File: src/rtl/bus_master_port.sv
// Master-side initiator for the shared serial system bus.
// Requests the bus, shifts out address/write data, or collects read data.
module bus_master_port #(
    parameter int ADDR_W  = 12,
    parameter int DATA_W  = 8,
    parameter int TIMEOUT = 64
) (
    input  logic              clk,
    input  logic              rst,
    input  logic              req,
    input  logic              wr,
    input  logic [ADDR_W-1:0] addr,
    input  logic [DATA_W-1:0] wdata,
    output logic              busy,
    output logic              done,
    output logic              err,
    output logic [DATA_W-1:0] rdata,
    output logic              breq,
    input  logic              bgrant,
    output logic              mout,
    output logic              mvalid,
    output logic              mmode,
    input  logic              sin,
    input  logic              svalid
);

    localparam int MAX_AD = (ADDR_W > DATA_W) ? ADDR_W : DATA_W;
    localparam int MAXV   = (MAX_AD > TIMEOUT) ? MAX_AD : TIMEOUT;
    localparam int CW     = $clog2(MAXV + 1);

    localparam logic [CW-1:0] A_LAST = CW'(ADDR_W - 1);
    localparam logic [CW-1:0] D_LAST = CW'(DATA_W - 1);
    localparam logic [CW-1:0] T_LAST = CW'(TIMEOUT - 1);

    typedef enum logic [2:0] {
        S_IDLE,
        S_REQ,
        S_ADDR,
        S_WDATA,
        S_RDATA,
        S_DONE
    } state_t;

    state_t            r_state;
    state_t            w_next;
    logic [CW-1:0]     r_cnt;
    logic [CW-1:0]     r_tmo;
    logic              r_wr;
    logic              r_err;
    logic [ADDR_W-1:0] r_addr;
    logic [DATA_W-1:0] r_wdata;
    logic [DATA_W-1:0] r_shift;
    logic [DATA_W-1:0] r_rdata;
    logic              w_abit;
    logic              w_dbit;
    logic              w_shifting;

    assign w_abit = |(r_addr & (ADDR_W'(1) << r_cnt));
    assign w_dbit = |(r_wdata & (DATA_W'(1) << r_cnt));
    assign w_shifting = (r_state == S_ADDR) || (r_state == S_WDATA);

    // Grant loss gates the serial outputs in the same cycle.
    assign mvalid = w_shifting && bgrant;
    assign mout   = mvalid && ((r_state == S_ADDR) ? w_abit : w_dbit);
    assign mmode  = mvalid && r_wr;
    assign busy   = (r_state != S_IDLE);
    assign done   = (r_state == S_DONE);
    assign err    = done && r_err;
    assign rdata  = r_rdata;
    assign breq   = (r_state == S_REQ) || w_shifting || (r_state == S_RDATA);

    always_ff @(posedge clk or posedge rst) begin
        if (rst) begin
            r_state <= S_IDLE;
        end else begin
            r_state <= w_next;
        end
    end

    always_comb begin
        w_next = r_state;
        unique case (r_state)
            S_IDLE: begin
                if (req) w_next = S_REQ;
            end
            S_REQ: begin
                if (bgrant) w_next = S_ADDR;
            end
            S_ADDR: begin
                if (!bgrant) w_next = S_REQ;
                else if (r_cnt == A_LAST) w_next = r_wr ? S_WDATA : S_RDATA;
            end
            S_WDATA: begin
                if (!bgrant) w_next = S_REQ;
                else if (r_cnt == D_LAST) w_next = S_DONE;
            end
            S_RDATA: begin
                if (!bgrant) w_next = S_REQ;
                else if (svalid && r_cnt == D_LAST) w_next = S_DONE;
                else if (!svalid && r_cnt == '0 && r_tmo == T_LAST) w_next = S_DONE;
            end
            S_DONE: begin
                w_next = S_IDLE;
            end
            default: begin
                w_next = S_IDLE;
            end
        endcase
    end

    always_ff @(posedge clk or posedge rst) begin
        if (rst) begin
            r_cnt   <= '0;
            r_tmo   <= '0;
            r_wr    <= 1'b0;
            r_err   <= 1'b0;
            r_addr  <= '0;
            r_wdata <= '0;
            r_shift <= '0;
            r_rdata <= '0;
        end else begin
            unique case (r_state)
                S_IDLE: begin
                    if (req) begin
                        r_wr    <= wr;
                        r_addr  <= addr;
                        r_wdata <= wdata;
                        r_cnt   <= '0;
                        r_err   <= 1'b0;
                        r_shift <= '0;
                    end
                end
                S_REQ: begin
                    r_cnt <= '0;
                    r_tmo <= '0;
                end
                S_ADDR, S_WDATA: begin
                    r_tmo <= '0;
                    if (!bgrant || r_cnt == ((r_state == S_ADDR) ? A_LAST : D_LAST))
                        r_cnt <= '0;
                    else
                        r_cnt <= r_cnt + CW'(1);
                end
                S_RDATA: begin
                    if (!bgrant) begin
                        r_cnt <= '0;
                        r_tmo <= '0;
                    end else if (svalid) begin
                        r_shift <= {sin, r_shift[DATA_W-1:1]};
                        if (r_cnt == D_LAST) begin
                            r_rdata <= {sin, r_shift[DATA_W-1:1]};
                            r_err   <= 1'b0;
                            r_cnt   <= '0;
                        end else begin
                            r_cnt <= r_cnt + CW'(1);
                        end
                    end else if (r_cnt == '0) begin
                        // Idle watchdog only runs until the first sample lands.
                        if (r_tmo == T_LAST) begin
                            r_rdata <= '0;
                            r_err   <= 1'b1;
                            r_tmo   <= '0;
                        end else begin
                            r_tmo <= r_tmo + CW'(1);
                        end
                    end
                end
                S_DONE: begin
                    r_cnt <= '0;
                end
                default: begin
                    r_cnt <= '0;
                end
            endcase
        end
    end

endmodule
File: config.mk
export PLATFORM = ihp-sg13g2
export DESIGN_NAME = bus_master_port
export DESIGN_NICKNAME = d
export VERILOG_FILES = /design/src/rtl/bus_master_port.sv
export SDC_FILE = /design/constraint.sdc
export NUM_CORES = 1
export LEC_CHECK = 0
export BUFFER_PORTS_ARGS = -buffer_cell sg13g2_buf_2
export CORE_MARGIN = 35
export CORE_UTILIZATION = 52
export DETAILED_ROUTE_END_ITERATION = 8
export GPL_TIMING_DRIVEN = 0
export PLACE_DENSITY = 0.78
export SLEW_MARGIN = 10
export SYNTH_ARGS = -nofsm -noshare
export SYNTH_HDL_FRONTEND = slang
export SYNTH_SLANG_ARGS = --single-unit
export TNS_END_PERCENT = 100
File: constraint.sdc
create_clock -name clk -period 1.3 [get_ports clk]
set_input_delay 0.13 -clock clk [delete_from_list [all_inputs] [get_ports clk]]
set_output_delay 0.13 -clock clk [all_outputs]
set_load 0.05 [all_outputs]
==> results_dict.tcl, run 1 <==
set metrics [dict create \
    outcome "finished, violations left" \
    violations "negative setup slack" \
    setup_viol 2 \
    pwr-share-clk 0.114 \
    seq_power_share 0.556 \
    syn_area_mm2 0.00520 \
    rr_worst_depth 8 \
    num_rows 25 \
    maxCapViolCount 0 \
    route.metal3.wl_mm 4.74 \
    rsz0062_at_grt "yes" \
    hold_class "primary input to flip-flop" \
    port_buffers 41 \
    worstPathRequired_ns 1.17 \
    cp.arrival_ns 1.33 \
    setup_ws_ns -0.158 \
    grt_overflow_total 0 \
    topRoutingLayerUsed "Metal5" \
    grt_usage 0.0515 \
    cts_tree "built" \
    die_x_um 170 \
    irDropWorstVdd_v 0.00672 \
    totalWireLength_mm 11.2 \
    maxSlewViolCount 0 \
    wl_per_cell_um 27.6 \
    period_minus_slack_ns 1.46 \
    cts_made_buffers 9 \
    grt_max_degree 9 \
    ys_seq_elements 54 \
    drv_fanout 0 \
    nWellTaps 0 \
    coreArea_mm2 0.00943 \
    p_comb_frac 0.329 \
    slew_headroom 0.898 \
    drive_gt1_frac 0.285 \
    worstSetupPathType "flip-flop to output pin" \
    critPathMaxFanout 6 \
    end_kind "output pin" \
    finalWeightedCongestion 0.517 \
    dp_hpwl_mm 8.19 \
    metal2Wirelength_mm 5.74 \
    syn_inst 296 \
    dieArea_mm2 0.0289 \
    hold_viol 0 \
    synth_nets 323 \
    io_pins 42 \
    p_int_uw 3890 \
    grt_antenna_before_repair 0 \
    min_path_cells 3 \
    area_growth_pct 25.6 \
    vias 2562 \
    tns_ns -0.163 \
    synth.distinct_cells 31 \
    p_leak_uw 0.234 \
    skew_ns 0.00569 \
    place_ws_ns -0.504 \
    path_clk_slew_ns 0.05 \
    antenna_cells 0 \
    clk_path_buf_depth 2 \
    cts-root-buf "buf_4" \
    p_sw_frac 0.260 \
    yosys_warnings 1 \
    grt_pass1_vias 2490 \
    start_util 0.551 \
    grt_pass1_wl_mm 16.9 \
    drc_errors 0 \
    detail-route-antenna-nets 0 \
    layout_commonest_cell "dfrbpq_1" \
    layout.nets 431 \
    htree_levels 3 \
    clk_latency_ns 0.23 \
    p_per_area_mw_per_mm2 805 \
    vias_per_cell 6.34 \
    switching_power_uw 1370 \
    fmax_ghz 0.686 \
    final_cell_mix "50 x dfrbpq_1, 48 x buf_2, 41 x buf_1, 35 x mux2_1, 29 x nand2_1" \
    syn_avg_cell_area_um2 17.6 \
    fillerInstances 411 \
    firstDrtPassIters 4 \
    cts.sinks 54 \
    fin_crit_sh 1.12 \
    seq_area_frac_synth 0.509 \
    worstMarginPinSlew_ns 0.256 \
    startpoint_type "flip-flop" \
    holdWs_ns 0.0845 \
    die_y_um 170 \
    wl_metal4_um 669 \
    drtIter0Drc 123 \
]
[Yosys cell counts (all sizes together)]
master  instances  area share
dfrbpq         54        0.51
mux2           36        0.13
nand2          33       0.047
o21ai          25       0.044
a21oi          19       0.034
and2           16       0.028
nor2           16       0.023
buf            14       0.029
nand3          14       0.024
inv            13       0.014
nor4            9       0.023
nor3            8       0.014
a22oi           7       0.015
nand2b          5      0.0087
a221oi          4       0.011
nor2b           4      0.0070
or2             4      0.0070
xnor2           4       0.011
nand3b          3      0.0073
a21o            2      0.0049
and3            2      0.0049
nand4           2      0.0042
or3             1      0.0024
xor2            1      0.0028
[power by group through the flow]
stage / clock (µW) / combinational, µW / sequential [µW]
after CTS: 613 / 1670 / 2920
after detailed placement: 0 / 1370 / 2950
after global routing: 670 / 1860 / 2950
after floorplan: 0 / 1030 / 2900
final: 600 / 1730 / 2930
after global placement: 0 / 1280 / 2950
[layout make-up]
type / instances / area [µm²] / area share
clock buffer: 9 / 131 / 0.0200
multi-input combinational: 215 / 2450 / 0.374
buffer: 12 / 143 / 0.0219
inverter: 13 / 79.8 / 0.0122
clock inverter: 2 / 10.9 / 0.00167
timing repair buffer: 99 / 1070 / 0.164
sequential: 54 / 2650 / 0.406
[state kept, by name (all words and copies together), names as in the netlist]
name / count
r_addr: 12
r_wdata: 8
rdata: 8
r_cnt: 7
r_shift: 7
r_tmo: 7
r_state: 3
r_err: 1
r_wr: 1
[per-layer routing]
metal   track usage  up-vias
Metal4            0        3
Metal5            0        -
Metal2        0.132     1140
Metal1            -     1296
Metal3       0.0797      123
[worst max-delay path: stages (launching register included)]
cell and delay, ns:
dfrbpq_2 0.22, buf_8 0.09, buf_16 0.07, buf_2 0.10, nand2b_1 0.12, a21oi_1 0.11, a21oi_1 0.08, a221oi_1 0.14
buf_4 0.17
[timing repair]
item / in CTS / in global routing
cloned: 0 / 0
setup endpoints to repair: 59 / 36
setup buffers: 27 / 12
resized for setup: 59 / 17
hold buffers: 0 / 0
pin swaps: 15 / 22
[logic make-up (layout without fill, tap and decap cells)]
kind of cell,after synthesis,after routing,synth area share
flip-flops,54,54,0.509
AO/OA/AOI/OAI,57,57,0.108
AND/OR/NAND/NOR,117,117,0.201
XOR/XNOR,5,5,0.0140
multiplexers,36,36,0.126
buffers and inverters,27,135,0.0426
[final timing paths]
check	end	from	slack (ns)
max	mout	r_cnt[2]$_DFFE_PP0P_	-0.16
min	r_shift[7]$_DFFE_PP0P_	sin	0.08
max reg2reg	rdata[7]$_DFFE_PP0P_	r_cnt[2]$_DFFE_PP0P_	0
min reg2reg	r_shift[1]$_DFFE_PP0P_	r_shift[1]$_DFFE_PP0P_	0.29
max in group asynchronous	r_wdata[5]$_DFFE_PP0P_	rst	0.38
min in group asynchronous	r_tmo[5]$_DFFE_PP0P_	rst	0.31
[stage by stage]
step / util / total power (µW) / instance area (µm²) / std cells
2_1_floorplan: - / 3930 / 5210 / 296
3_3_place_gp: 0.592 / 4230 / 5580 / 337
3_5_place_dp: 0.609 / 4320 / 5750 / 360
4_1_cts: 0.678 / 5200 / 6400 / 395
5_1_grt: 0.693 / 5480 / 6530 / 404
6_report: 0.693 / 5260 / 6530 / 404
No activity file was read; power rests on OpenSTA's default activity.
==> run 2, diff against run 1 <==
Settings changed: MAX_ROUTING_LAYER set to Metal4, RECOVER_POWER set to 25.
==> results_dict.tcl, run 2 (synthesized netlist as in run 1, its figures left out) <==
set metrics [dict create \
    outcome "finished, violations left" \
    violations "negative setup slack" \
    cts.sinks 54 \
    cp.arrival_ns 1.33 \
    cts_tree "built" \
    grt_antenna_before_repair 0 \
    drv_fanout 0 \
    clk_path_buf_depth 2 \
    maxCapViolCount 0 \
    port_buffers 41 \
    cts_made_buffers 9 \
    drc_errors 0 \
    final_cell_area_mm2 0.00660 \
    p_leak_uw 0.233 \
    fillerInstances 397 \
    vias_per_cell 6.33 \
    detail-route-antenna-nets 0 \
    critPathMaxFanout 2 \
    coreArea_mm2 0.00943 \
    layoutNonFillerInstCount 406 \
    final_cell_mix "50 x dfrbpq_1, 49 x buf_2, 42 x buf_1, 35 x mux2_1, 29 x nand2_1" \
    grt_pass1_vias 2497 \
    worstMarginPinSlew_ns 0.261 \
    die_x_um 170 \
    min_path_cells 2 \
    worstSetupPathType "flip-flop to output pin" \
    grt_overflow_total 0 \
    num_rows 25 \
    wl_per_cell_um 27.7 \
    maxSlewViolCount 0 \
    grt_max_degree 9 \
    layout.nets 433 \
    irDropWorstVdd_v 0.00609 \
    hold_class "primary input to flip-flop" \
    setup_ws_ns -0.161 \
    totalWireLength_mm 11.2 \
    grt_usage 0.0712 \
    end_kind "output pin" \
    crit_buf_inv 2 \
    setup_viol 12 \
    metal2Wirelength_mm 5.77 \
    cts-root-buf "buf_4" \
    layout_commonest_cell "dfrbpq_1" \
    slew_headroom 0.896 \
    slowest_stage "dfrbpq_2" \
    period_minus_slack_ns 1.46 \
    slowest_delay_ns 0.21 \
    p_per_area_mw_per_mm2 800 \
    clk_latency_ns 0.23 \
    dp_hpwl_mm 8.19 \
    startpoint_type "flip-flop" \
    dp.cells 360 \
    grt_pass1_wl_mm 17.0 \
    io_pins 42 \
    skew_ns 0.00551 \
    rr_worst_depth 9 \
    crit_family "compound AO/OA/AOI/OAI gates" \
    nWellTaps 0 \
    rsz0062_at_grt "yes" \
    cp.depth 7 \
    cts_hold_buf 0 \
    route.metal3.wl_mm 4.81 \
    final_core_util 0.699 \
    wl_metal4_um 664 \
    area_growth_pct 26.8 \
    antenna_cells 0 \
    largest_reg_flops 12 \
    worstPathRequired_ns 1.17 \
    drtIter0Drc 107 \
    htree_levels 3 \
    vias 2571 \
    tns_ns -0.656 \
    fin_crit_sh 1.12 \
    die_y_um 170 \
    dieArea_mm2 0.0289 \
    dpl_cell_area_mm2 0.00575 \
    firstDrtPassIters 4 \
    path_clk_slew_ns 0.05 \
    top_register "r_addr" \
    fmax_ghz 0.685 \
    finalWeightedCongestion 0.640 \
    start_util 0.551 \
    drive_gt1_frac 0.296 \
    path_cells "buf_8 -> mux2_1 -> a22oi_1 -> nor3_2 -> o21ai_1 -> a221oi_1 -> buf_4" \
    hold_viol 0 \
]
==> run 2: final timing paths <==
path                                   startpoint                     end  slack [ns]
max in group asynchronous                     rst  r_wdata[5]$_DFFE_PP0P_        0.40
setup / recovery             r_cnt[2]$_DFFE_PP0P_                    mout       -0.16
min in group asynchronous                     rst    r_tmo[5]$_DFFE_PP0P_        0.31
setup reg to reg             r_cnt[3]$_DFFE_PP0P_    rdata[7]$_DFFE_PP0P_       -0.07
hold / removal                            addr[5]   r_addr[5]$_DFFE_PP0P_        0.08
hold reg to reg            r_shift[1]$_DFFE_PP0P_  r_shift[1]$_DFFE_PP0P_        0.29
==> run 2: cell type report <==
| cell class | count | area, µm² | share of cell area |
|---|---|---|---|
| Timing Repair Buffer | 101 | 1100 | 0.166 |
| Multi-Input combinational cell | 215 | 2480 | 0.377 |
| Clock buffer | 9 | 131 | 0.0198 |
| Sequential cell | 54 | 2650 | 0.402 |
| Inverter | 13 | 79.8 | 0.0121 |
| Clock inverter | 2 | 10.9 | 0.00165 |
| Buffer | 12 | 143 | 0.0217 |
==> run 2: stage by stage <==
step | worst slack [ns] | hold WS [ns] | total power (µW)
6_report | -0.161 | 0.0845 | 5280
2_1_floorplan | -0.0869 | 0.235 | 3930
3_3_place_gp | -0.355 | 0.271 | 4230
3_5_place_dp | -0.504 | 0.278 | 4320
4_1_cts | -0.132 | 0.0736 | 5200
5_1_grt | -0.253 | 0.0616 | 5490
==> run 2: metal layers <==
layer | part of all wire | GRT usage
Metal5 | 0 | -
Metal4 | 0.059 | 0
Metal3 | 0.43 | 0.0796
Metal2 | 0.51 | 0.132
==> run 2: power by group <==
group	internal (µW)	switching [µW]
logic	869	885
registers	2770	152
clock network	260	340
==> run 2: repair_timing <==
action	CTS	global route
endpoints found under the setup margin	59	36
gates resized for setup	59	23
hold endpoints to repair	0	0
setup buffers	27	14
pin swaps	15	24
==> run 3, diff against run 2 <==
Settings changed: CORE_UTILIZATION 52 to 57, CTS_BUF_LIST set to sg13g2_buf_16, PLACE_DENSITY 0.78 to 0.81.
Clock period 1.3 ns to 1.57 ns, I/O delays scaled along.
==> results_dict.tcl, run 3 (synthesized netlist as in run 1, its figures left out) <==
set metrics [dict create \
    grt_usage 0.0746 \
    metal2Wirelength_mm 5.57 \
    p_leak_uw 0.195 \
    layoutNonFillerInstCount 376 \
    drive_gt1_frac 0.197 \
    setup_ws_ns 0.0682 \
    drv_fanout 0 \
    r2r_end "r_cnt[1]$_DFFE_PP0P_" \
    grt_overflow_total 0 \
    area_growth_pct 20.7 \
    worstMarginPinSlew_ns 0.306 \
    skew_ns 0.00509 \
    worstPathRequired_ns 1.41 \
    rr_startpoint "r_state[1]$_DFFE_PP0P_" \
    holdWs_ns 0.180 \
    outcome "complete, no violations" \
    critPathLaunch "r_cnt[1]$_DFFE_PP0P_" \
    cts_tree "built" \
    dp.cells 359 \
    critPathMaxFanout 8 \
    wl_per_cell_um 28.4 \
    clk_path_buf_depth 2 \
    vias_per_cell 6.39 \
    cp.arrival_ns 1.34 \
    drc_errors 0 \
    final_cell_mix "53 x dfrbpq_1, 45 x buf_2, 35 x mux2_1, 31 x nand2_1, 30 x buf_1" \
    num_rows 24 \
    wl_metal4_um 491 \
    worstSetupPathType "flip-flop to output pin" \
    finalWeightedCongestion 0.609 \
    period_minus_slack_ns 1.50 \
    cts.sinks 54 \
    dp_hpwl_mm 8.43 \
    end_kind "output pin" \
    totalWireLength_mm 10.7 \
    maxSlewViolCount 0 \
    grt_pass1_wl_mm 16.4 \
    htree_levels 3 \
    p_per_area_mw_per_mm2 771 \
    endpoint "mout" \
    start_util 0.603 \
    cts-root-buf "buf_16" \
    rr_worst_depth 9 \
    clk_latency_ns 0.16 \
    largest_reg_flops 12 \
    reg2reg_slack_ns 0.09 \
    die_y_um 166 \
    path_clk_slew_ns 0.02 \
    cts_made_buffers 9 \
    tns_ns 0 \
    route.metal3.wl_mm 4.62 \
    maxCapViolCount 0 \
    vias 2402 \
    startpoint_type "flip-flop" \
    dieArea_mm2 0.0274 \
    detail-route-antenna-nets 0 \
    fmax_ghz 0.666 \
    layout_commonest_cell "dfrbpq_1" \
    setup_viol 0 \
    grt_antenna_before_repair 0 \
    die_x_um 166 \
    hold_class "primary input to flip-flop" \
    fin_crit_sh 0.957 \
    grt_max_degree 9 \
    slew_headroom 0.878 \
    hold_viol 0 \
    rsz0062_at_grt "yes" \
    nWellTaps 0 \
    io_pins 42 \
    irDropWorstVdd_v 0.00618 \
    antenna_cells 0 \
    grt_pass1_vias 2446 \
    cts_hold_buf 0 \
    port_buffers 41 \
    drtIter0Drc 161 \
    firstDrtPassIters 4 \
    top_register "r_addr" \
    coreArea_mm2 0.00862 \
    place_ws_ns -0.241 \
    layout.nets 403 \
]
-- run 3: cell types whose count changed in the layout (fill, tap and decap cells not counted), moves of 6 or more --
cell,delta
buf_4,-11
buf_1,-12
buf_8,-11
nor2_1,+6
nor2_2,-6
buf_16,+8
-- run 3: worst max-delay path: stages, from the launching register on --
cell	delay, ns
dfrbpq_2	0.22
buf_2	0.12
buf_4	0.13
mux2_1	0.11
a221oi_1	0.07
a21oi_1	0.09
nand2_1	0.09
a221oi_1	0.17
buf_4	0.18
-- run 3: metrics by stage --
| step | power, µW | area (µm²) | util |
|---|---|---|---|
| finish | 4840 | 6280 | 0.728 |
| global route | 5020 | 6280 | 0.728 |
| CTS | 4830 | 6210 | 0.721 |
| detailed placement | 3590 | 5730 | 0.665 |
| global placement | 3490 | 5570 | 0.646 |
| floorplan | 3250 | 5200 | - |
-- run 3: timing repair --
item	in CTS	in global routing
gates resized for setup	10	11
endpoints found under the setup margin	30	31
setup buffers	4	2
pin swaps	2	2
-- run 3: layout make-up --
class	count	area [µm²]
plain buffers	14	152
inverters	13	70.8
flip-flops and latches	54	2650
clock buffers	9	408
fillers	363	2340
clock inverters	2	10.9
multi-input cells	215	2360
repair buffers	69	630
-- run 3: worst min path at each step --
stage / startpoint / to / slack, ns / cells after the start
2_1_floorplan: r_tmo[6]$_DFFE_PP0P_ / r_tmo[6]$_DFFE_PP0P_ / 0.26 / 2
3_3_place_gp: r_tmo[6]$_DFFE_PP0P_ / r_tmo[6]$_DFFE_PP0P_ / 0.27 / 2
3_5_place_dp: r_shift[1]$_DFFE_PP0P_ / r_shift[1]$_DFFE_PP0P_ / 0.28 / 2
4_1_cts: sin / r_shift[7]$_DFFE_PP0P_ / 0.16 / 3
5_1_grt: addr[6] / r_addr[6]$_DFFE_PP0P_ / 0.17 / 2
6_report: sin / r_shift[7]$_DFFE_PP0P_ / 0.18 / 3
-- run 3: per-layer routing --
| metal | part of all wire | global-route usage |
|---|---|---|
| Metal3 | 0.43 | 0.0851 |
| Metal2 | 0.52 | 0.136 |
| Metal5 | 0 | - |
| Metal4 | 0.046 | 0 |
-- run 3: power by group --
| group | switching, µW | total (µW) | internal, µW |
|---|---|---|---|
| clock network | 377 | 1210 | 836 |
| logic | 656 | 1190 | 537 |
| registers | 127 | 2430 | 2310 |
| total | 1160 | 4840 | 3680 |
